--- config.mk ---
export PLATFORM = ihp-sg13g2
export DESIGN_NAME = dca_matrix_store_arbiter_flat
export DESIGN_NICKNAME = d
export VERILOG_FILES = /design/src/rtl/dca_matrix_store_arbiter_pkg.sv /design/src/rtl/dca_matrix_store_arbiter_if.sv /design/src/rtl/dca_rr_select.sv /design/src/rtl/dca_matrix_store_arbiter.sv /design/src/flat_wrapper.sv
export SDC_FILE = /design/constraint.sdc
export NUM_CORES = 1
export LEC_CHECK = 0
export ABC_AREA = 1
export BUFFER_PORTS_ARGS = -buffer_cell sg13g2_buf_2
export CAP_MARGIN = 20
export CORE_AREA = 18 18 81 84
export DETAILED_ROUTE_END_ITERATION = 16
export DIE_AREA = 0 0 99 102
export PLACE_DENSITY = 0.81
export SLEW_MARGIN = 20
export SYNTH_ARGS = -nofsm -noshare
export SYNTH_HDL_FRONTEND = slang
export SYNTH_SLANG_ARGS = --single-unit
--- constraint.sdc ---
create_clock -name clk -period 1.4 [get_ports clk]
set_input_delay 0.28 -clock clk [delete_from_list [all_inputs] [get_ports clk]]
set_output_delay 0.28 -clock clk [all_outputs]
set_load 0.05 [all_outputs]
--- src/rtl/dca_matrix_store_arbiter_pkg.sv ---
// Shared definitions for the matrix store arbiter: FSM encodings, requester
// count limits and a small modular-add helper used for round-robin indexing.
package dca_matrix_store_arbiter_pkg;

  localparam int NUM_REQ_MIN = 2;
  localparam int NUM_REQ_MAX = 8;

  localparam logic [1:0] ST_IDLE      = 2'd0;
  localparam logic [1:0] ST_ISSUE     = 2'd1;
  localparam logic [1:0] ST_SETTLE    = 2'd2;
  localparam logic [1:0] ST_WAIT_DONE = 2'd3;

  // (a + b) mod n for operands already in 0..n-1.
  function automatic int wrap_add(input int a, input int b, input int n);
    return (a + b >= n) ? (a + b - n) : (a + b);
  endfunction

endpackage

--- src/rtl/dca_matrix_store_arbiter_if.sv ---
// Requester and store-engine signals of the matrix store arbiter.
// master = arbiter side, slave = requesters plus store engine.
interface dca_matrix_store_arbiter_if #(
  parameter int NUM_REQ = 2
);
  localparam int IDX_W = $clog2(NUM_REQ);

  logic [NUM_REQ-1:0] req_valid;
  logic [NUM_REQ-1:0] req_accept;
  logic [NUM_REQ-1:0] req_done;
  logic [IDX_W-1:0]   grant_id;
  logic               storereg_wready;
  logic               storereg_wrequest;
  logic               engine_busy;

  modport master (
    input  req_valid, storereg_wready, engine_busy,
    output req_accept, req_done, grant_id, storereg_wrequest
  );

  modport slave (
    output req_valid, storereg_wready, engine_busy,
    input  req_accept, req_done, grant_id, storereg_wrequest
  );

endinterface

--- src/rtl/dca_rr_select.sv ---
// Round-robin priority select: first set request at or above i_ptr, with wrap.
module dca_rr_select
  import dca_matrix_store_arbiter_pkg::*;
#(
  parameter int NUM_REQ = 2
) (
  input  logic [NUM_REQ-1:0]         i_req,
  input  logic [$clog2(NUM_REQ)-1:0] i_ptr,
  output logic [$clog2(NUM_REQ)-1:0] o_idx,
  output logic                       o_found
);
  localparam int IDX_W = $clog2(NUM_REQ);

  // Scan from the farthest distance down so the nearest hit to i_ptr wins.
  // NOTE: every combinational output gets a default first, so no path leaves it unassigned (no latch).
  always_comb begin
    o_idx   = '0;
    o_found = 1'b0;
    for (int i = NUM_REQ - 1; i >= 0; i--) begin
      if (i_req[wrap_add(int'(i_ptr), i, NUM_REQ)]) begin
        o_idx   = IDX_W'(wrap_add(int'(i_ptr), i, NUM_REQ));
        o_found = 1'b1;
      end
    end
  end

endmodule

--- src/rtl/dca_matrix_store_arbiter.sv ---
// Round-robin arbiter granting NUM_REQ store requesters access to one
// mreg-to-store engine, with a wrapping completed-store counter.
module dca_matrix_store_arbiter
  import dca_matrix_store_arbiter_pkg::*;
#(
  parameter int NUM_REQ  = 2,
  parameter int BW_COUNT = 16
) (
  input  logic                      clk,
  input  logic                      rst,
  input  logic                      clear,
  input  logic                      enable,
  output logic                      busy,
  dca_matrix_store_arbiter_if.master bus,
  output logic [BW_COUNT-1:0]       store_count
);
  localparam int IDX_W = $clog2(NUM_REQ);

  if (NUM_REQ < NUM_REQ_MIN || NUM_REQ > NUM_REQ_MAX) begin : g_num_req_range
    $error("dca_matrix_store_arbiter: NUM_REQ must be within 2..8");
  end

  logic [1:0]          r_state;
  logic [IDX_W-1:0]    r_grant;
  logic [IDX_W-1:0]    r_rr_ptr;
  logic [BW_COUNT-1:0] r_count;
  logic                r_accept;

  logic [IDX_W-1:0]    w_sel_idx;
  logic                w_found;
  logic                w_done;

  dca_rr_select #(.NUM_REQ(NUM_REQ)) u_rr_select (
    .i_req   (bus.req_valid),
    .i_ptr   (r_rr_ptr),
    .o_idx   (w_sel_idx),
    .o_found (w_found)
  );

  // engine_busy is only looked at in WAIT_DONE; SETTLE covers the cycle where
  // the engine has not yet raised it for the request just handed over.
  assign w_done = (r_state == ST_WAIT_DONE) && !bus.engine_busy &&
                  bus.storereg_wready && enable && !clear;

  // NOTE: sequential state uses non-blocking assignments only, so every flop samples pre-edge values.
  always_ff @(posedge clk or posedge rst) begin
    if (rst) begin
      r_state  <= ST_IDLE;
      r_grant  <= '0;
      r_rr_ptr <= '0;
      r_count  <= '0;
      r_accept <= 1'b0;
    end else if (clear) begin
      r_state  <= ST_IDLE;
      r_rr_ptr <= '0;
      r_count  <= '0;
      r_accept <= 1'b0;
    end else if (enable) begin
      r_accept <= 1'b0;
      case (r_state)
        ST_IDLE: begin
          if (w_found) begin
            r_grant  <= w_sel_idx;
            r_accept <= 1'b1;
            r_state  <= ST_ISSUE;
          end
        end
        ST_ISSUE: begin
          if (bus.storereg_wready) r_state <= ST_SETTLE;
        end
        ST_SETTLE: r_state <= ST_WAIT_DONE;
        ST_WAIT_DONE: begin
          if (w_done) begin
            r_count  <= r_count + 1'b1;
            r_rr_ptr <= IDX_W'(wrap_add(int'(r_grant), 1, NUM_REQ));
            r_state  <= ST_IDLE;
          end
        end
        default: r_state <= ST_IDLE;
      endcase
    end
  end

  // The accept flag is held across enable=0 so a frozen grant still pulses once.
  always_comb begin
    bus.req_accept = '0;
    bus.req_done   = '0;
    if (r_accept && enable && !clear) bus.req_accept[r_grant] = 1'b1;
    if (w_done) bus.req_done[r_grant] = 1'b1;
  end

  assign bus.storereg_wrequest = (r_state == ST_ISSUE) && enable;
  assign bus.grant_id          = r_grant;
  assign busy                  = (r_state != ST_IDLE);
  assign store_count           = r_count;

endmodule

--- src/flat_wrapper.sv ---
// flat-port wrapper written by rule: the top's interface ports become plain ports
module dca_matrix_store_arbiter_flat import dca_matrix_store_arbiter_pkg::*;
#(
  parameter int NUM_REQ  = 2,
  parameter int BW_COUNT = 16
)
  (clk, rst, clear, enable, busy, store_count, bus_req_valid, bus_storereg_wready, bus_engine_busy, bus_req_accept, bus_req_done, bus_grant_id, bus_storereg_wrequest);
  dca_matrix_store_arbiter_if #(.NUM_REQ(NUM_REQ)) bus_i ();
  input  logic clk;
  input  logic rst;
  input  logic clear;
  input  logic enable;
  output logic busy;
  output logic [BW_COUNT-1:0] store_count;
  input wire logic [$bits(bus_i.req_valid)-1:0] bus_req_valid;
  input wire logic [$bits(bus_i.storereg_wready)-1:0] bus_storereg_wready;
  input wire logic [$bits(bus_i.engine_busy)-1:0] bus_engine_busy;
  output wire logic [$bits(bus_i.req_accept)-1:0] bus_req_accept;
  output wire logic [$bits(bus_i.req_done)-1:0] bus_req_done;
  output wire logic [$bits(bus_i.grant_id)-1:0] bus_grant_id;
  output wire logic [$bits(bus_i.storereg_wrequest)-1:0] bus_storereg_wrequest;
  assign bus_i.req_valid = bus_req_valid;
  assign bus_i.storereg_wready = bus_storereg_wready;
  assign bus_i.engine_busy = bus_engine_busy;
  assign bus_req_accept = bus_i.req_accept;
  assign bus_req_done = bus_i.req_done;
  assign bus_grant_id = bus_i.grant_id;
  assign bus_storereg_wrequest = bus_i.storereg_wrequest;
  dca_matrix_store_arbiter #(.NUM_REQ(NUM_REQ), .BW_COUNT(BW_COUNT)) u_core (.clk(clk), .rst(rst), .clear(clear), .enable(enable), .busy(busy), .bus(bus_i), .store_count(store_count));
endmodule
==> flow_metrics.tcl, run 1 <==
set metrics [dict create \
    routed_wirelength_mm 3.92 \
    finalSetupTns_ns 0 \
    gr-usage-metal2_pct 15.4 \
    cts_tree "done" \
    ys_types 21 \
    grt_busiest_layer "Metal2" \
    root_buffer "buf_2" \
    synthesis.nets 142 \
    htreeDepth 2 \
    vias_per_cell 5.75 \
    path_buf_inv 2 \
    crit_chain "nand3_1, nor2_2, inv_2, nor2_1, buf_2" \
    p_sw_uw 261 \
    path_clk_slew_ns 0.07 \
    ir_drop_uv 3350 \
    cts.hold.buffers_added 0 \
    synthMostInstantiatedCell "inv_1" \
    grt_first_pass_wirelength_mm 6.77 \
    sequentialPowerShare_pct 70.6 \
    drc 0 \
    synth_area_leaders "dfrbpq_1 51%, inv_1 6.3%, nor3_1 5.9%, nand2_1 5.8%, nand3_1 5.4%" \
    metal3_usage_pct 9.40 \
    final_layout_size_suffix_gt1_share_pct 25.7 \
    ys_seq_elements 21 \
    power_density_nw_per_um2 528 \
    insertedDiodeCount 0 \
    synth_top_area_cell "dfrbpq_1" \
    start_kind "register" \
    drv_fanout 0 \
    place_ws_ns 0.116 \
    status "completed" \
    area.growth.synth_to_final_pct 16.3 \
    grt_usage_pct 6.13 \
    seq_area_frac_synth_pct 51.4 \
    gp_congestion 0.539 \
    grt_max_degree 9 \
    cp_top_family "simple AND/OR/NAND/NOR gates" \
    grt_pass1_vias 1061 \
    power_uw 1230 \
    start_util_pct 50.0 \
    fin_cells 175 \
    place_inst 167 \
    cts_buffers 5 \
    fillerInstances 232 \
    tightestPinTransition_ns 0.199 \
    drtAntennaViolNets 0 \
    vias 1007 \
    post-cts-setup-buffers 0 \
    drv_cap 0 \
    cp_slowest_cell "dfrbpq_1" \
    syn_inst 134 \
    slew_headroom_pct 92.1 \
    fin_nets 182 \
    drtIter0Drc 47 \
    utilization_pct 58.1 \
    cpPeakStageDelay_ns 0.23 \
    clock.fmax_mhz 797 \
    path_max_fanout 5 \
    endpoint_kind "output port" \
    synth.top_cell.area_share_pct 51.4 \
    fin_crit_ns 1.25 \
    use_metal4_pct 0.329 \
    layout_setup_ws_ns 0.145 \
    pwr-share-comb_pct 12.6 \
    arrival_ns 0.97 \
    cts_buffer_depth 2 \
    gr-total-overflow 0 \
    p_leak_uw 0.113 \
    wire_per_inst_microns 22.4 \
    antenna_found_initial 0 \
    dp_hpwl_mm 3.23 \
    hold_viol 0 \
    port_buffers 30 \
    ys_warn_count 1 \
    synth_ff_type "dfrbpq_1" \
    avgSynthCellArea_sq_um 14.9 \
    netlist_area_sq_um 2000 \
    slew_violations 0 \
    fp.dieW_microns 99 \
    path_class "register to output port" \
    skew_ns 0.00699 \
    fp.dieH_microns 102 \
    period_share_pct 89.6 \
    setup_violations 0 \
    die-area_sq_um 10100 \
    intPower_uw 969 \
    critPathRequiredTime_ns 1.12 \
    tap_cells 0 \
    placement_rows 17 \
    clk_latency_ns 0.20 \
    rsz0062_at_grt "no" \
    switching_share_pct 21.2 \
    fp.coreArea_sq_um 4010 \
    firstDrtPassIters 4 \
    worstHoldPathType "register to register" \
    cts.sinks 21 \
    clock_power_share_pct 16.8 \
    pin_count 31 \
    synthTopCellsByCount "23 x inv_1, 21 x dfrbpq_1, 16 x nand2_1" \
]
## routing by layer
layer | share of wire [%] | up-vias | wire, microns
Metal3 | 44 | 26 | 1720
Metal5 | 0.10 | - | 4
Metal1 | - | 532 | -
Metal2 | 53 | 447 | 2070
Metal4 | 3.2 | 2 | 125
## per-stage QoR
step                area (sq um)  hold slack [ns]
floorplan                   2000            0.277
global placement            2260            0.289
detailed placement          2260            0.295
CTS                         2320            0.308
global route                2330            0.306
finish                      2330            0.309
## cell families after synthesis
group / count (synthesis) / share of synthesized area (%)
buffers and inverters: 26 / 9.87
and+or+nand+nor: 68 / 30.0
AOI/OAI and AO/OA: 19 / 8.79
DFF: 21 / 51.4
## worst reg2reg max path, stage delays in order (launching register included)
cell and delay, ns:
dfrbpq_1 0.25, nand2_1 0.10, nor3_1 0.19, nand2_1 0.18
inv_1 0.15, nand3_1 0.12, nor2b_1 0.10
## layout make-up
type / count / area [sq um] / share of cell area, %
flip-flops and latches: 21 / 1030 / 44.2
multi-input cells: 87 / 777 / 33.3
inverters: 24 / 145 / 6.23
clock buffers: 5 / 45.4 / 1.95
repair buffers: 35 / 316 / 13.6
clock inverters: 3 / 16.3 / 0.701
## registers in the layout, summed over array words and instances, names as in the netlist
signal and cells:
u_core.r_state 2, u_core.bus.grant_id 1, u_core.r_rr_ptr 1, u_core.store_count 16, u_core.r_accept 1
## cell usage in the layout (no fill, tap or decap)
master,instances
nand2_1,16
a21o_1,1
o21ai_1,8
and3_1,1
nor2_2,2
buf_4,1
nand2b_1,1
buf_2,35
nor4_2,1
dfrbpq_1,20
inv_2,1
dfrbpq_2,1
buf_1,4
nor3_2,1
inv_8,1
nand3_1,12
inv_1,25
nand2_2,1
nor2_1,13
nor2b_1,4
nand4_1,2
a21oi_1,10
nor2b_2,1
nor3_1,13
## repair_timing
action / CTS / global route
hold endpoints to repair: 0 / 0
resized for setup: 0 / 3
setup endpoints to repair: 0 / 2
## power by group through the flow
stage	sequential (uW)	clock [uW]	combinational [uW]
2_1_floorplan	895	0	94.9
3_3_place_gp	882	0	149
3_5_place_dp	882	0	155
4_1_cts	867	217	156
5_1_grt	871	240	171
6_report	869	206	155
## path summary, 6_finish.rpt
path / to / slack [ns] / from / cells past startpoint
setup reg to reg: u_core.store_count[8] / 0.20 / u_core.store_count[0] / 6
setup / recovery: bus_req_done[0] / 0.15 / u_core.r_state[0] / 5
min in group asynchronous: u_core.r_state[1] / 0.43 / rst / 2
hold reg to reg: u_core.r_rr_ptr / 0.31 / u_core.r_rr_ptr / 2
max in group asynchronous: u_core.store_count[15] / 0.69 / rst / 3
hold / removal: u_core.r_rr_ptr / 0.31 / u_core.r_rr_ptr / 2
(Power assumes the default switching activity.)
==> run 2: changes to the inputs <==
Settings changed: SYNTH_HIERARCHICAL from default to 1.
==> run 2 against run 1 <==
Effect of this change: area after synthesis decreased by 0.18%; sequential share of layout area fell by 2.1 points; cell count increased by 6.9%; via count is 0.20% higher; clock skew up 0.00062 ns; critical path depth increased by 6; design area up 5.5%; clock power hardly changed; flip-flop and latch count unchanged; worst hold slack better by 0.0081 ns; synthesized cell count increased by 3.0%; largest cell class unchanged; largest power group unchanged; highest routed layer is now Metal4.
==> flow_metrics.tcl, run 2 <==
set metrics [dict create \
    p_leak_uw 0.106 \
    cts_tree "done" \
    r2r-start "u_core/r_state[1]" \
    seq_area_frac_synth_pct 51.5 \
    port_buffers 30 \
    grt_first_pass_wirelength_mm 6.17 \
    path_max_fanout 5 \
    crit_chain "nand2_2, inv_2, nand3_1, buf_2, buf_1, inv_1, nor2_1, nand2_1, nand3b_1, nor2_1, mux2_1" \
    synth_top_area_cell "dfrbpq_1" \
    fillerInstances 231 \
    r2r_cells 11 \
    fp.coreArea_sq_um 4010 \
    tightestPinTransition_ns 0.215 \
    vias 1009 \
    cp_top_family "simple AND/OR/NAND/NOR gates" \
    ys_types 25 \
    holdPathStages 4 \
    sequentialPowerShare_pct 68.1 \
    tap_cells 0 \
    drc 0 \
    cp_common_cell "nor2_1" \
    pin_count 31 \
    gr-total-overflow 0 \
    r2r_setup_slack_ns 0.13 \
    synth.top_cell.area_share_pct 51.5 \
    fin_crit_ns 1.27 \
    largest_register_ffs 16 \
    fin_nets 194 \
    worst_r2r_endpoint "u_core/r_state[1]" \
    fp.dieW_microns 99 \
    path_clk_slew_ns 0.07 \
    drtAntennaViolNets 0 \
    synthTopCellsByCount "27 x nor2_1, 23 x inv_1, 21 x dfrbpq_1" \
    ys_seq_elements 21 \
    synthSimpleGateAreaFrac_pct 34.5 \
    grt_usage_pct 5.51 \
    synth_compound_area_share_pct 3.63 \
    whs_ns 0.317 \
    area.growth.synth_to_final_pct 22.9 \
    power_uw 1320 \
    antenna_found_initial 0 \
    synthMuxAreaShare_pct 0.907 \
    setup_violations 0 \
    hp-start "bus_req_valid[0]" \
    grt_max_degree 9 \
    slew_violations 0 \
    clock_power_share_pct 15.5 \
    worstHoldPathType "primary input to register" \
    power_density_nw_per_um2 536 \
    cts_buffer_depth 2 \
    firstDrtPassIters 4 \
    switching_share_pct 23.2 \
    status "completed" \
    place_inst 175 \
    intPower_uw 1010 \
    ir_drop_uv 8450 \
    hold_viol 0 \
    critPathRequiredTime_ns 1.49 \
    syn_inst 138 \
    routed_wirelength_mm 3.75 \
    cts_buffers 5 \
    drv_fanout 0 \
    hold_end "u_core/bus.grant_id" \
    gp_congestion 0.471 \
    place_ws_ns 0.00857 \
    insertedDiodeCount 0 \
    synth_comb_area_leader "simple AND/OR/NAND/NOR gates" \
    cpPeakStageDelay_ns 0.22 \
    synth_xor_area_share_pct 0 \
    die-area_sq_um 10100 \
    path_buf_inv 4 \
    arrival_ns 1.36 \
    cts.hold.buffers_added 0 \
    endpoint_kind "register" \
    grt_pass1_vias 992 \
    avgSynthCellArea_sq_um 14.5 \
    synth_ff_type "dfrbpq_1" \
    period_share_pct 90.9 \
    layout_common_cells "39 x buf_2, 26 x inv_1, 25 x nor2_1" \
    vias_per_cell 5.40 \
    clock.fmax_mhz 785 \
    start_util_pct 49.9 \
    clk_latency_ns 0.19 \
    dp_hpwl_mm 3.08 \
    layout_setup_ws_ns 0.127 \
    placement_rows 17 \
    slew_headroom_pct 91.4 \
    netlist_area_sq_um 2000 \
    pwr-share-comb_pct 16.4 \
    final_layout_size_suffix_gt1_share_pct 29.9 \
    p_sw_uw 306 \
    htreeDepth 2 \
    path_class "register to register" \
    fin_cells 187 \
    root_buffer "buf_2" \
    cp_slowest_cell "dfrbpq_2" \
    skew_ns 0.00761 \
    fp.dieH_microns 102 \
    drtIter0Drc 72 \
    start_kind "register" \
    synthMostInstantiatedCell "nor2_1" \
    drv_cap 0 \
    wire_per_inst_microns 20.1 \
    final_common_cell "buf_2" \
    synthesis.nets 146 \
    cts.sinks 21 \
    synth_area_leaders "dfrbpq_1 51%, nor2_1 9.8%, nor3_1 8.6%, inv_1 6.3%, nand3_1 3.6%" \
    ys_warn_count 5 \
]
==> run 2: layout make-up <==
class	instances	area [sq um]	share of cell area (%)
sequential	21	1030	42.1
timing repair buffer	44	397	16.2
clock buffer	5	45.4	1.85
inverter	27	161	6.57
clock inverter	3	16.3	0.665
multi-input combinational	87	802	32.6
==> run 2: cells by family after synthesis <==
kind of cell,after synthesis
AND/OR/NAND/NOR,79
multiplexers,1
buffers and inverters,30
AO/OA/AOI/OAI,7
flip-flops,21
==> run 2: per-layer routing <==
metal / vias to the layer above / global-route usage [%] / wire length [microns]
Metal3: 17 / 7.10 / 1370
Metal1: 551 / - / -
Metal2: 441 / 15.8 / 2300
Metal5: - / 0 / 0
Metal4: 0 / 0 / 79
==> run 2: worst min-delay path, cell delays in order <==
cell and delay, ns:
buf_2 0.06, a21oi_2 0.05, nor2_1 0.06, a21oi_1 0.03
==> run 2: how the worst max path moves through the flow <==
stage | from | endpoint | slack [ns] | cells past startpoint
2_1_floorplan | clear | bus_req_accept[1] | 0.005 | 2
3_3_place_gp | bus_storereg_wready | u_core/store_count[9] | 0.05 | 12
3_5_place_dp | bus_storereg_wready | u_core/store_count[9] | 0.009 | 12
4_1_cts | u_core/r_state[1] | bus_req_done[0] | 0.01 | 6
5_1_grt | u_core/r_state[1] | u_core/r_state[1] | -0.003 | 11
6_report | u_core/r_state[1] | u_core/r_state[1] | 0.13 | 11
==> run 2: power groups by stage <==
stage | Combinational (uW) | Sequential, uW | Clock, uW
after CTS | 215 | 893 | 210
after global routing | 231 | 900 | 241
after detailed placement | 215 | 908 | 0
final | 216 | 897 | 205
after global placement | 211 | 905 | 0
after floorplan | 129 | 923 | 0
==> run 2: repair_timing <==
action / in CTS / in global routing
resized for setup: 0 / 11
setup buffers: 0 / 4
endpoints found under the setup margin: 0 / 10
==> run 2: metrics by stage <==
step	area (sq um)	utilization [%]	TNS [ns]
final	2460	61.3	0
after global placement	2320	57.8	0
after CTS	2380	59.4	0
after floorplan	2000	-	0
after detailed placement	2320	57.8	0
after global routing	2460	61.3	-0.00756
